## src/rtl/mult_div_unit_if.sv

```systemverilog
// mult_div_unit_if: control-unit <-> multiply/divide unit handshake and HI/LO bus.
// MDU_MTHILO_EN adds the hilo_we/hilo_wdata direct-write lines.
interface mult_div_unit_if #(parameter int WIDTH = 16);
  logic             start;
  logic [1:0]       op;
  logic [WIDTH-1:0] src_a;
  logic [WIDTH-1:0] src_b;
  logic             flush;
  logic             busy;
  logic             done;
  logic [WIDTH-1:0] hi;
  logic [WIDTH-1:0] lo;
  logic             div_by_zero;
`ifdef MDU_MTHILO_EN
  logic [1:0]       hilo_we;
  logic [WIDTH-1:0] hilo_wdata;
`endif
  modport master(
    output start, op, src_a, src_b, flush,
`ifdef MDU_MTHILO_EN
    output hilo_we, hilo_wdata,
`endif
    input busy, done, hi, lo, div_by_zero
  );
  modport slave(
    input start, op, src_a, src_b, flush,
`ifdef MDU_MTHILO_EN
    input hilo_we, hilo_wdata,
`endif
    output busy, done, hi, lo, div_by_zero
  );
endinterface

```

## src/rtl/mult_div_unit.sv

```systemverilog
// mult_div_unit: multi-cycle MULT/MULTU/DIV/DIVU (shift-add / restoring divide) into HI/LO.
// MDU_MTHILO_EN enables direct HI/LO writes while idle.
module mult_div_unit #(
  parameter int WIDTH = 16
) (
  input logic            clk,
  input logic            rst_n,
  mult_div_unit_if.slave m
);
  localparam int CW = $clog2(WIDTH);
  typedef enum logic [1:0] {IDLE, CALC, FIX} state_t;
  state_t state, state_nx;
  logic [CW-1:0]      cnt;
  logic [1:0]         op_r;
  logic               sa, sb, bz;
  logic [WIDTH-1:0]   a_raw, d, q;
  logic [WIDTH:0]     r;
  logic               accept, busy_nx, done_nx, sa_in, sb_in, dneg;
  logic [WIDTH-1:0]   mag_a, mag_b, quo, rem, res_hi, res_lo;
  logic [WIDTH:0]     msum, dsh, dsub;
  logic [2*WIDTH-1:0] prod, prod_s;
  assign accept = state == IDLE && m.start && !m.flush;
  assign sa_in  = m.op[0] & m.src_a[WIDTH-1];
  assign sb_in  = m.op[0] & m.src_b[WIDTH-1];
  assign mag_a  = sa_in ? -m.src_a : m.src_a;
  assign mag_b  = sb_in ? -m.src_b : m.src_b;
  always_ff @(posedge clk or negedge rst_n)
    if (!rst_n) state <= IDLE;
    else        state <= state_nx;
  always_comb
    state_nx = m.flush       ? IDLE :
               state == IDLE ? (accept ? CALC : IDLE) :
               state == CALC ? (cnt == CW'(WIDTH - 1) ? FIX : CALC) :
                               IDLE;
  always_comb begin
    busy_nx = state_nx != IDLE;
    done_nx = state == FIX && !m.flush;
  end
  // r:q is the running {partial product, multiplier} or {remainder, dividend}
  assign msum = {1'b0, r[WIDTH-1:0]} + (q[0] ? {1'b0, d} : '0);
  assign dsh  = {r[WIDTH-1:0], q[WIDTH-1]};
  assign dsub = dsh - {1'b0, d};
  assign dneg = dsh < {1'b0, d};
  always_ff @(posedge clk or negedge rst_n)
    if (!rst_n) begin
      op_r  <= '0;
      sa    <= 1'b0;
      sb    <= 1'b0;
      bz    <= 1'b0;
      a_raw <= '0;
      d     <= '0;
      q     <= '0;
      r     <= '0;
      cnt   <= '0;
    end else if (accept) begin
      op_r  <= m.op;
      sa    <= sa_in;
      sb    <= sb_in;
      bz    <= m.src_b == '0;
      a_raw <= m.src_a;
      d     <= m.op[1] ? mag_b : mag_a;
      q     <= m.op[1] ? mag_a : mag_b;
      r     <= '0;
      cnt   <= '0;
    end else if (state == CALC) begin
      cnt <= cnt + 1'b1;
      r   <= op_r[1] ? (dneg ? dsh : dsub) : {1'b0, msum[WIDTH:1]};
      q   <= op_r[1] ? {q[WIDTH-2:0], ~dneg} : {msum[0], q[WIDTH-1:1]};
    end
  always_comb begin
    prod   = {r[WIDTH-1:0], q};
    prod_s = (sa ^ sb) ? -prod : prod;
    quo    = (sa ^ sb) ? -q : q;
    rem    = sa ? -r[WIDTH-1:0] : r[WIDTH-1:0];
    res_hi = !op_r[1] ? prod_s[2*WIDTH-1:WIDTH] : bz ? a_raw : rem;
    res_lo = !op_r[1] ? prod_s[WIDTH-1:0] : bz ? '1 : quo;
  end
  always_ff @(posedge clk or negedge rst_n)
    if (!rst_n) begin
      m.busy        <= 1'b0;
      m.done        <= 1'b0;
      m.hi          <= '0;
      m.lo          <= '0;
      m.div_by_zero <= 1'b0;
    end else begin
      m.busy <= busy_nx;
      m.done <= done_nx;
      if (done_nx) begin
        m.hi          <= res_hi;
        m.lo          <= res_lo;
        m.div_by_zero <= op_r[1] & bz;
      end
`ifdef MDU_MTHILO_EN
      else if (state == IDLE && !accept) begin
        if (m.hilo_we[1]) m.hi <= m.hilo_wdata;
        if (m.hilo_we[0]) m.lo <= m.hilo_wdata;
      end
`endif
    end
endmodule

```

## src/flat_wrapper.sv

```systemverilog
// flat-port wrapper written by rule: the top's interface ports become plain ports
module mult_div_unit_flat 
#(
  parameter int WIDTH = 16
)
  (clk, rst_n, m_start, m_op, m_src_a, m_src_b, m_flush, m_busy, m_done, m_hi, m_lo, m_div_by_zero);
  mult_div_unit_if #(.WIDTH(WIDTH)) m_i ();
  input logic clk;
  input logic rst_n;
  input wire logic [$bits(m_i.start)-1:0] m_start;
  input wire logic [$bits(m_i.op)-1:0] m_op;
  input wire logic [$bits(m_i.src_a)-1:0] m_src_a;
  input wire logic [$bits(m_i.src_b)-1:0] m_src_b;
  input wire logic [$bits(m_i.flush)-1:0] m_flush;
  output wire logic [$bits(m_i.busy)-1:0] m_busy;
  output wire logic [$bits(m_i.done)-1:0] m_done;
  output wire logic [$bits(m_i.hi)-1:0] m_hi;
  output wire logic [$bits(m_i.lo)-1:0] m_lo;
  output wire logic [$bits(m_i.div_by_zero)-1:0] m_div_by_zero;
  assign m_i.start = m_start;
  assign m_i.op = m_op;
  assign m_i.src_a = m_src_a;
  assign m_i.src_b = m_src_b;
  assign m_i.flush = m_flush;
  assign m_busy = m_i.busy;
  assign m_done = m_i.done;
  assign m_hi = m_i.hi;
  assign m_lo = m_i.lo;
  assign m_div_by_zero = m_i.div_by_zero;
  mult_div_unit #(.WIDTH(WIDTH)) u_core (.clk(clk), .rst_n(rst_n), .m(m_i));
endmodule
```

## config.mk

```make
export PLATFORM = asap7
export DESIGN_NAME = mult_div_unit_flat
export DESIGN_NICKNAME = d
export VERILOG_FILES = /design/src/rtl/mult_div_unit_if.sv /design/src/rtl/mult_div_unit.sv /design/src/flat_wrapper.sv
export SDC_FILE = /design/constraint.sdc
export NUM_CORES = 1
export LEC_CHECK = 0
export BUFFER_PORTS_ARGS = -buffer_cell BUFx4_ASAP7_75t_R
export CORE_UTILIZATION = 60
export CORNER = BC
export CTS_BUF_LIST = BUFx16f_ASAP7_75t_R
export DETAILED_ROUTE_END_ITERATION = 7
export PLACE_DENSITY_LB_ADDON = 0.25
export REMOVE_ABC_BUFFERS = 1
export SYNTH_ARGS = -nofsm -noshare
export SYNTH_HDL_FRONTEND = slang
export SYNTH_SLANG_ARGS = --single-unit
```

## constraint.sdc

```tcl
# times in ps, capacitances in fF
create_clock -name clk -period 980 [get_ports clk]
set_input_delay 0 -clock clk [delete_from_list [all_inputs] [get_ports clk]]
set_output_delay 0 -clock clk [all_outputs]
set_load 1 [all_outputs]
```

==> flow_summary_export.csv, run 1 <==
group,metric,value,unit
clock_network,root_buffer,"BUFx16f",
placement,postPlaceCellArea,154.0,µm²
route,drt-pass1-iter-count,4,
synth,netlist.area_leader.share,28.57,%
power_and_ir_drop,power.share.clock,14.6,%
synth,post_synth.cell_area_avg,0.1286,µm²
layout,antenna_cells_inserted,0,
worst_setup_path,critPathMaxStageDelay,74,ps
synth,yosys_warnings,1,
worst_setup_path,startpoint_type,"flop",
clock_network,cts.repair.resized,0,
sta,totalNegativeSetupSlack,0,ps
route,route.detailed.drc,0,
worst_setup_path,worst-endpoint-arrival,381,ps
floorplan,core_region_area,238.5,µm²
synth,share_of_synthesized_cell_area_in_full_adder_half_adder_and_majority_cells,1.552,%
global_route,maximum_number_of_pins_on_one_net_before_global_route_repair,110,
layout,final_util,67.75,%
min_path,hp-start,"m_src_a[4]",
worst_setup_path,ff2ff_path_depth,12,
worst_setup_path,crit_path_cell_trace,"OR3x1 > INVx1 > FAx1 > OA21x2 > OA33x2 > AND4x1 > OR5x1 > NAND3x1 > AND3x1 > AO221x1 > AO32x1 > OR3x1",
floorplan,chipHeight,17.53,µm
route,route.vias.total,11290,
clock_network,cts_buffer_depth,2,
worst_setup_path,cpLargestDelayFamily,"simple AND/OR/NAND/NOR gates",
global_route,grt_pass1_vias,9901,
min_path,min_path_type,"input port to flop",
worst_setup_path,cpMostUsedCell,"OR3x1",
sta,clock_period_minus_final_worst_setup_slack,355.9,ps
worst_setup_path,worst-path-buf-inv,1,
clock_network,tritoncts_buffer_count,9,
power_and_ir_drop,power.leakage,97.50,nW
synth,yosysSeqAreaShare,28.57,%
synth,async_reset_ff_share,100.0,%
clock_network,worstSkewPairLatency,45,ps
sta,skew,8.224,ps
status,run_status,"completed",
worst_setup_path,r2r_start,"u_core.r[0]$_DFFE_PN0P_",
placement,portBuffers,72,
power_and_ir_drop,power_density,7275,nW/µm²
clock_network,total_clock_sinks,109,
worst_setup_path,ff2ff_setup_slack,624,ps
floorplan,floorplan.io_pins,73,
route,wirelength,3448,µm
sta,worst-slew-pin-transition,280.1,ps
layout,fraction_of_final_layout_cells_with_drive_strength_greater_than_1,37.88,%
floorplan,fp.dieArea,307.1,µm²
sta,max-slew-margin-rel,12.46,%
synth,yosys_register_bits,109,
synth,synth-main-ff-cell,"DFFASRHQNx1",
route,postRouteAntennaNets,0,
min_path,holdPathStages,4,
synth,synth_comb_area_leader,"compound AO/OA/AOI/OAI gates",
sta,timing_max_transition_violations_final,0,
worst_setup_path,cp_slowest_cell,"DFFASRHQNx1",
synth,netlist-cell-type-count,48,
layout,syn_to_final_growth,11.72,%
sta,hold_viol_final,0,
layout,finish.net_count,1318,
clock_network,tritoncts_clock_tree,"done",
synth,syn-instance-count,1125,
sta,final-setup-viol-count,0,
power_and_ir_drop,share_comb_of_total_power,61.5,%
run,drv.max_cap_violation_count,0,
min_path,timing.hold.worst_endpoint,"u_core.a_raw[4]$_DFFE_PN0P_",
power_and_ir_drop,worst_ir_drop_on_vdd,0.002954,V
worst_setup_path,worst_ep_required_time,1005,ps
clock_network,clock_tree.htree_level_count,3,
clock_network,worst_setup_hold_path_clk_slew,15,ps
floorplan,die_w,17.53,µm
layout,fin_area,161.6,µm²
route,wire_per_inst,2.468,µm
synth,synthTopCellsByArea,"DFFASRHQNx1, XNOR2x2, AO21x1, BUFx2, NAND2x1",
route,dr_iter_0_viols,278,
clock_network,post-cts-setup-buffer-count,0,
synth,synth.cell_area,144.6,µm²
sta,fin_crit_sh,36.31,%
power_and_ir_drop,switching_power,0.4917,mW
synth,synth-simple-area-share,21.92,%
worst_setup_path,timing.rr.end,"u_core.r[15]$_DFFE_PN0P_",
power_and_ir_drop,power.switching_fraction,41.83,%
synth,synthXorXnorAreaFrac,14.10,%
floorplan,floorplan.initialDensity,60.64,%
power_and_ir_drop,p_int,0.6838,mW
worst_setup_path,end_kind,"flop",
sta,setup_repair_after_global_routing_missed_its_margin,"no",
global_route,gr-usage-all-layers,13.60,%
global_route,grt_pass1_wl,5333,µm
sta,achievable-frequency,2.810,GHz
worst_setup_path,timing.setup.critical_path_class,"flop to flop",
worst_setup_path,critical_path_peak_fanout,13,
route,drt-vias-per-instance,8.084,
global_route,grt_remaining_overflow,0,
power_and_ir_drop,power_frac_seq,23.9,%
floorplan,fp_rows,57,
synth,synth_compound_gate_area_share,26.15,%
placement,gpl.final_weighted_congestion,0.6010,
layout,fillerInstances,1269,
synth,yosysTopAreaCell,"DFFASRHQNx1",
placement,hpwl,2411,µm
-- routing by layer --
layer | global-route usage [%] | vias to the layer above | wire length (µm)
M1 | - | 4082 | -
M2 | 33.30 | 6208 | 1184
M3 | 28.02 | 952 | 1726
M4 | 2.771 | 51 | 486
M5 | 2.164 | 0 | 51
M6 | 0 | 0 | 0
M7 | 0 | - | 0
-- worst min-delay path, stage by stage --
cell	delay (ps)
BUFx2	11
BUFx4	19
BUFx2	13
AO21x1	14
-- cells in the mapped netlist (3+ instances only) --
cell type      n
AND3x1        51
AO222x2        7
BUFx3          3
XOR2x2        19
INVx1        102
AO32x1        16
AOI22x1       17
AO22x1         5
AO21x1       122
OR4x1         14
AND5x1         4
OAI22x1        5
NOR2x1        58
AND2x2        61
OR2x2         20
DFFASRHQNx1  109
OR5x1          5
OA21x2        57
OA211x2       44
AO31x2         5
AND5x2         3
OR3x1         49
MAJx2         14
BUFx2         84
XNOR2x2      106
AOI21x1        9
AOI211x1      11
OAI21x1       19
AO221x1        8
NOR3x1         3
AND4x1         7
NAND2x1       67
-- sequential cells by signal, indices dropped and copies added (netlist names), 2 cells and up --
name,count
u_core.a_raw,16
u_core.d,16
u_core.m.hi,16
u_core.m.lo,16
u_core.q,16
u_core.r,16
u_core.cnt,4
u_core.state,2
-- stage by stage --
stage | hold WS [ps] | setup slack (ps) | std cells | total power, mW
final | 0.6845 | 624.1 | 1397 | 1.176
after global placement | 21.43 | 633.5 | 1337 | 0.9878
after CTS | 0.2114 | 627.8 | 1395 | 1.166
after detailed placement | 21.51 | 631.7 | 1337 | 0.9915
after floorplan | -16.90 | 576.7 | 1145 | 0.9034
after global routing | 0.2533 | 614.5 | 1397 | 1.205
-- area by class of cell --
type,count,area (µm²),area share (%)
clock buffers,9,2.887,1.787
well taps,114,3.324,2.057
flip-flops and latches,109,41.32,25.57
inverters,104,4.578,2.833
multi-input cells,823,92.16,57.03
repair buffers,122,11.08,6.857
clock inverters,7,1.473,0.9113
tie cells,109,4.768,2.950
-- worst max-delay path by stage --
stage | start | to | cells past startpoint
finish | u_core.r[0]$_DFFE_PN0P_ | u_core.r[15]$_DFFE_PN0P_ | 12
global route | u_core.r[0]$_DFFE_PN0P_ | u_core.r[15]$_DFFE_PN0P_ | 12
detailed placement | u_core.r[0]$_DFFE_PN0P_ | u_core.r[15]$_DFFE_PN0P_ | 12
global placement | u_core.r[0]$_DFFE_PN0P_ | u_core.r[15]$_DFFE_PN0P_ | 12
CTS | u_core.r[0]$_DFFE_PN0P_ | u_core.r[15]$_DFFE_PN0P_ | 12
floorplan | u_core.q[0]$_DFFE_PN0P_ | u_core.r[15]$_DFFE_PN0P_ | 12
-- cells in the final DEF (no fill, tap or decap), types with 9 or more instances in the layout --
master         n
AND2x2        61
AND3x1        51
AO21x1       122
AO32x1        16
AOI211x1      11
AOI21x1        9
AOI22x1       17
BUFx16f        9
BUFx2         44
BUFx4         72
DFFASRHQNx1  109
INVx1        102
MAJx2         14
NAND2x1       67
NOR2x1        58
OA211x2       44
OA21x2        57
OAI21x1       19
OR2x2         20
OR3x1         49
OR4x1         14
TIEHIx1      109
XNOR2x2      106
XOR2x2        19
-- power by group through the flow --
stage                     registers (mW)  clock network, mW  logic [mW]
after floorplan                    0.276                  0       0.627
after global routing               0.284              0.176       0.745
after CTS                          0.279              0.171       0.716
final                              0.281              0.172       0.723
after global placement             0.281                  0       0.706
after detailed placement           0.282                  0       0.709
-- timing repair --
action / CTS / global route
endpoints found under the setup margin: 0 / 0
endpoints found under the hold margin: 29 / 5
hold buffers: 42 / 2
-- kinds of logic (layout without fill, tap and decap cells) --
group                    count (synthesis)  after routing
other                                    1            109
adder cells (fa/ha/maj)                 16             16
XOR/XNOR                               127            127
AND/OR/NAND/NOR                        345            345
AO/OA/AOI/OAI                          335            335
flip-flops                             109            109
buffers and inverters                  192            242
Note: power is estimated with default switching activity, not from simulation.
==> inputs of run 2 (changes only) <==
- ABC_AREA: not set -> 1
- clock period: 980 -> 330 ps (I/O delays scaled with it)
==> run 2 against run 1 <==
The flow now finishes with violations (negative hold slack). Sequential cell count did not move. Maximum frequency increased by 20%. Power grew to 3.3 times the previous value. Critical path type unchanged. First-iteration DRC count up 13%. Highest routed layer is now M7.
==> flow_summary_export.csv, run 2 <==
group,metric,value,unit
clock_network,clock_tree.htree_level_count,3,
sta,timing_max_transition_violations_final,0,
min_path,min_path_type,"input port to asynchronous set/reset pin",
layout,fillerInstances,1413,
sta,worst-slew-pin-transition,292.2,ps
run,drv.max_cap_violation_count,0,
synth,syn-instance-count,1368,
worst_setup_path,critical_path_peak_fanout,15,
global_route,grt_pass1_vias,11040,
floorplan,fp_rows,60,
sta,final-setup-viol-count,0,
layout,fraction_of_final_layout_cells_with_drive_strength_greater_than_1,24.38,%
route,route.m4.wl,511,µm
sta,clock_period_minus_final_worst_setup_slack,297.1,ps
route,wl_m2,1340,µm
synth,synthTopCellsByArea,"DFFASRHQNx1, NOR2x1, AOI21x1, NAND2x1, OAI21x1",
power_and_ir_drop,finalPower,3.935,mW
floorplan,die_w,18.49,µm
floorplan,core_region_area,265.9,µm²
worst_setup_path,startpoint_type,"flop",
sta,hold_viol_final,4,
worst_setup_path,timing.setup.critical_path_class,"flop to flop",
synth,synth_most_common_cell,"NOR2x1",
global_route,grt_remaining_overflow,0,
worst_setup_path,r2r_start,"u_core.r[6]$_DFFE_PN0P_",
clock_network,cts_buffer_depth,2,
sta,max-slew-margin-rel,8.693,%
floorplan,floorplan.initialDensity,61.33,%
clock_network,cts.repair.resized,0,
sta,achievable-frequency,3.366,GHz
layout,layout_common_cells,"NOR2x1, INVx1, NAND2x1",
placement,portBuffers,72,
global_route,maximum_number_of_pins_on_one_net_before_global_route_repair,110,
clock_network,root_buffer,"BUFx16f",
worst_setup_path,cp.depth,11,
power_and_ir_drop,power_density,21730,nW/µm²
synth,synth_top_cells_by_count,"NOR2x1, INVx1, NAND2x1",
clock_network,tritoncts_clock_tree,"done",
placement,place.detailed.instances,1624,
synth,synth.cell_area,163.1,µm²
route,wirelength,3808,µm
synth,synth-main-ff-cell,"DFFASRHQNx1",
worst_setup_path,critPathMaxStageDelay,71,ps
sta,fin_crit_sh,90.02,%
layout,syn_to_final_growth,11.02,%
worst_setup_path,cp_slowest_cell,"DFFASRHQNx1",
route,route.detailed.drc,0,
clock_network,total_clock_sinks,109,
power_and_ir_drop,worst_ir_drop_on_vdd,0.007727,V
sta,totalNegativeSetupSlack,0,ps
placement,hpwl,2902,µm
synth,yosysSeqAreaShare,25.33,%
global_route,grt_pass1_wl,5882,µm
worst_setup_path,cpLargestDelayFamily,"compound AO/OA/AOI/OAI gates",
clock_network,worst_setup_hold_path_clk_slew,12,ps
worst_setup_path,end_kind,"flop",
layout,final_cells,1683,
layout,final_util,68.09,%
layout,layout.cells.most_common,"NOR2x1",
worst_setup_path,worst-path-buf-inv,2,
worst_setup_path,worst_setup_path_startpoint,"u_core.r[6]$_DFFE_PN0P_",
route,route.vias.total,12480,
sta,setup_repair_after_global_routing_missed_its_margin,"no",
clock_network,tritoncts_buffer_count,9,
synth,netlist.area_leader.share,25.33,%
worst_setup_path,timing.rr.end,"u_core.q[0]$_DFFE_PN0P_",
synth,netlist-cell-type-count,43,
synth,yosysTopAreaCell,"DFFASRHQNx1",
power_and_ir_drop,power.leakage,104.4,nW
synth,post_synth.cell_area_avg,0.1192,µm²
global_route,gr-usage-all-layers,13.40,%
layout,finish.net_count,1598,
route,drt-vias-per-instance,7.415,
layout,antenna_cells_inserted,0,
synth,async_reset_ff_share,100.0,%
status,failed_checks,"negative hold slack",
route,drt-pass1-iter-count,4,
worst_setup_path,worst_ep_required_time,356,ps
clock_network,worstSkewPairLatency,40,ps
synth,yosys_warnings,1,
floorplan,fp.dieArea,341.8,µm²
worst_setup_path,ff2ff_setup_slack,33,ps
floorplan,chipHeight,18.49,µm
sta,skew,4.818,ps
floorplan,floorplan.io_pins,73,
worst_setup_path,worst-endpoint-arrival,323,ps
status,run_status,"complete, but fails checks",
route,m3_wirelength,1893,µm
synth,yosys_register_bits,109,
worst_setup_path,ff2ff_path_depth,11,
sta,whs,-7.270,ps
route,dr_iter_0_viols,314,
route,postRouteAntennaNets,0,
placement,gpl.final_weighted_congestion,0.6116,
route,wire_per_inst,2.263,µm
worst_setup_path,crit_path_cell_trace,"INVx5 > NOR2x2 > NOR2x1 > NAND2x1 > OAI21x1 > INVx2 > OAI21x1 > AOI21x1 > NAND2x1 > AO21x1 > OA21x2",
==> run 2: cell count changes after synthesis, moves of 15 or more <==
cell / previous run / this run
AOI21x1: 9 / 106
XOR2x2: 19 / 69
NAND2x1: 67 / 140
OA211x2: 44 / 1
OR2x2: 20 / 2
AO32x1: 16 / 1
INVx1: 102 / 173
NOR2x1: 58 / 191
OR3x1: 49 / 4
XNOR2x2: 106 / 13
BUFx2: 84 / 46
OAI21x1: 19 / 105
NAND3x1: 1 / 18
==> run 2: how the worst max path moves through the flow <==
stage | to | slack [ps]
after floorplan | u_core.q[13]$_DFFE_PN0P_ | -131
after global placement | u_core.q[0]$_DFFE_PN0P_ | 44
after detailed placement | u_core.q[0]$_DFFE_PN0P_ | 38
after CTS | u_core.r[14]$_DFFE_PN0P_ | 37
after global routing | u_core.r[14]$_DFFE_PN0P_ | 23
final | u_core.q[0]$_DFFE_PN0P_ | 33
==> run 2: layer usage <==
layer | global-route usage (%) | vias to the layer above | part of all wire (%)
M5 | 1.567 | 4 | 1.5
M6 | 0 | 2 | 0.026
M1 | - | 4668 | -
M2 | 33.30 | 6819 | 35
M3 | 27.35 | 922 | 50
M7 | 0 | - | 0.026
M4 | 2.988 | 65 | 13
==> run 2: cells by family after synthesis <==
logic type	after synthesis	synth area share, %
xor+xnor	86	8.492
other cells	1	0.02682
simple gates	469	26.92
flops	109	25.33
compound gates	429	28.94
fa+ha+maj	2	0.2503
buf+inv	272	10.03
==> run 2: timing repair <==
item | in CTS | in global routing
setup buffers | 0 | 0
hold buffers | 43 | 0
hold endpoints to repair | 34 | 0
==> run 2: final cells by class <==
class | count | area, µm² | area share, %
clock buffer | 9 | 2.887 | 1.594
clock inverter | 7 | 0.8311 | 0.4589
inverter | 194 | 8.938 | 4.936
multi-input combinational | 986 | 105.4 | 58.20
sequential | 109 | 41.32 | 22.82
tap | 120 | 3.499 | 1.932
tie | 109 | 4.768 | 2.633
timing repair buffer | 149 | 13.46 | 7.432
==> run 2: metrics by stage <==
step / setup WS (ps) / instance area, µm²
5_1_grt: 23.29 / 181.1
6_report: 32.95 / 181.1
4_1_cts: 36.90 / 181.1
3_5_place_dp: 37.84 / 174.2
2_1_floorplan: -130.5 / 160.4
3_3_place_gp: 43.63 / 174.2
==> run 2: where the power goes <==
group | internal, mW | total, mW | switching [mW]
Clock | 0.262 | 0.480 | 0.218
Sequential | 0.556 | 0.755 | 0.199
Combinational | 1.12 | 2.70 | 1.58
Total | 1.94 | 3.93 | 2.00
==> inputs of run 3 (changes only) <==
- ABC_AREA: 1 -> not set
- REMOVE_ABC_BUFFERS: 1 -> not set
- clock period: 330 -> 350 ps (I/O delays scaled with it)
==> run 3 against run 2 <==
The flow finishes with violations (negative hold slack, max-slew violations). Sequential power is 6.0% lower. Cell area down 8.8%. Worst hold slack lost 12 ps. Count of clock-buffer cells in the layout stayed put. Sequential cell count is the same. Via count fell by 11%. Clock skew is 0.91 ps lower. Sequential share of layout area up 2.2 points. Critical path type unchanged. Largest cell class unchanged.
==> flow_summary_export.csv, run 3 (synthesis results as in run 1) <==
group,metric,value,unit
clock_network,tritoncts_buffer_count,9,
sta,skew,3.910,ps
sta,setup_repair_after_global_routing_missed_its_margin,"no",
sta,setup_ws,24.14,ps
clock_network,clock_tree.htree_level_count,3,
power_and_ir_drop,worst_ir_drop_on_vdd,0.007201,V
layout,fillerInstances,1284,
floorplan,chipHeight,17.53,µm
clock_network,cts_buffer_depth,2,
power_and_ir_drop,power_density,20360,nW/µm²
worst_setup_path,end_kind,"flop",
sta,whs,-19.22,ps
run,drv.max_cap_violation_count,0,
route,route.vias.total,11170,
clock_network,holdBufCountCts,42,
clock_network,root_buffer,"BUFx16f",
sta,clock_period_minus_final_worst_setup_slack,325.9,ps
global_route,grt_pass1_vias,9832,
clock_network,total_clock_sinks,109,
layout,antenna_cells_inserted,0,
global_route,gr-usage-all-layers,13.32,%
route,route.detailed.drc,0,
worst_setup_path,worst_setup_path_startpoint,"u_core.d[0]$_DFFE_PN0P_",
layout,fraction_of_final_layout_cells_with_drive_strength_greater_than_1,39.44,%
layout,syn_to_final_growth,14.15,%
worst_setup_path,worst_ep_required_time,376,ps
floorplan,floorplan.io_pins,73,
placement,gpl.final_weighted_congestion,0.6102,
layout,layout_common_cells,"AO21x1, DFFASRHQNx1, TIEHIx1",
route,drt-vias-per-instance,7.809,
worst_setup_path,ff2ff_path_depth,12,
global_route,global_route.peak_usage_layer,"M2",
sta,achievable-frequency,3.069,GHz
status,failed_checks,"negative hold slack, max-slew violations",
floorplan,fp_rows,57,
worst_setup_path,startpoint_type,"flop",
floorplan,die_w,17.53,µm
route,dr_iter_0_viols,453,
worst_setup_path,timing.setup.critical_path_class,"flop to flop",
worst_setup_path,worst-endpoint-arrival,352,ps
floorplan,fp.dieArea,307.1,µm²
worst_setup_path,crit_path_end,"u_core.r[15]$_DFFE_PN0P_",
worst_setup_path,critical_path_peak_fanout,5,
clock_network,worstSkewPairLatency,41,ps
global_route,maximum_number_of_pins_on_one_net_before_global_route_repair,110,
placement,dp_slack,30.31,ps
global_route,fraction_of_m4_tracks_used_by_global_routing,3.143,%
power_and_ir_drop,power.leakage,100.6,nW
sta,timing_max_transition_violations_final,77,
sta,final-setup-viol-count,0,
placement,portBuffers,72,
route,drt-pass1-iter-count,4,
worst_setup_path,timing.rr.end,"u_core.r[15]$_DFFE_PN0P_",
floorplan,core_region_area,238.5,µm²
global_route,grt_util_m3,26.38,%
sta,worst-slew-pin-transition,484.1,ps
clock_network,worst_setup_hold_path_clk_slew,12,ps
route,wirelength,3343,µm
status,run_status,"complete, but fails checks",
placement,hpwl,2563,µm
route,postRouteAntennaNets,0,
global_route,grt_remaining_overflow,0,
global_route,grt_pass1_wl,5202,µm
clock_network,cts.repair.resized,0,
global_route,m2_usage,33.24,%
layout,finish.net_count,1351,
floorplan,floorplan.initialDensity,60.64,%
clock_network,tritoncts_clock_tree,"done",
route,wire_per_inst,2.338,µm
sta,max-slew-margin-rel,-51.29,%
min_path,min_path_type,"input port to asynchronous set/reset pin",
worst_setup_path,ff2ff_setup_slack,24,ps
worst_setup_path,r2r_start,"u_core.d[0]$_DFFE_PN0P_",
sta,hold_viol_final,10,
clock_network,post-cts-setup-buffer-count,0,
sta,totalNegativeSetupSlack,0,ps
layout,layout.cells.most_common,"AO21x1",
sta,fin_crit_sh,93.10,%
run 3: critical path, cell delays in order (launching register included):
cell and delay, ps:
DFFASRHQNx1 53, OR3x1 28, INVx1 11, FAx1 24
OA21x2 25, OA33x2 30, OA21x2 15, OR5x1 38
NAND3x1 21, AND3x1 20, AO221x1 14, AO32x1 18
OR3x1 13
run 3: area by class of cell:
cell class | instances | area (µm²) | area share, %
Multi-Input combinational cell | 823 | 92.16 | 55.82
Inverter | 104 | 4.578 | 2.773
Sequential cell | 109 | 41.32 | 25.03
Clock inverter | 7 | 1.852 | 1.122
Tie cell | 109 | 4.768 | 2.888
Tap cell | 114 | 3.324 | 2.013
Clock buffer | 9 | 2.887 | 1.748
Timing Repair Buffer | 155 | 14.22 | 8.610
run 3: power breakdown:
group	total (mW)	switching, mW	internal, mW
combinational	2.18	0.991	1.19
clock	0.474	0.219	0.255
sequential	0.710	0.174	0.536
run 3: worst min-delay path by stage:
| stage | end | slack (ps) | cells past startpoint | startpoint |
|---|---|---|---|---|
| 4_1_cts | u_core.d[14]$_DFFE_PN0P_ | 0.2 | 4 | m_src_b[14] |
| 3_5_place_dp | u_core.state[1]$_DFF_PN0_ | 22 | 3 | m_flush |
| 5_1_grt | u_core.d[11]$_DFFE_PN0P_ | 2 | 4 | m_src_b[11] |
| 2_1_floorplan | u_core.a_raw[0]$_DFFE_PN0P_ | -17 | 0 | rst_n |
| 3_3_place_gp | u_core.state[1]$_DFF_PN0_ | 22 | 3 | m_flush |
| 6_report | u_core.m.hi[10]$_DFFE_PN0P_ | -19 | 2 | rst_n |
run 3: layer usage:
metal / vias up / routed length, µm
M4: 65 / 446
M2: 6072 / 1195
M3: 879 / 1630
M7: - / 0
M6: 0 / 3
M1: 4149 / -
M5: 2 / 67
run 3: metrics by stage:
stage | hold WS (ps) | instance area, µm² | util [%] | instances | power (mW)
floorplan | -16.90 | 149.5 | - | 1233 | 2.609
global placement | 21.81 | 157.2 | 65.92 | 1371 | 2.834
detailed placement | 21.90 | 157.2 | 65.92 | 1371 | 2.851
CTS | 0.1771 | 165.0 | 69.19 | 1429 | 3.337
global route | 1.778 | 165.1 | 69.22 | 1430 | 3.452
finish | -19.22 | 165.1 | 69.22 | 1430 | 3.362
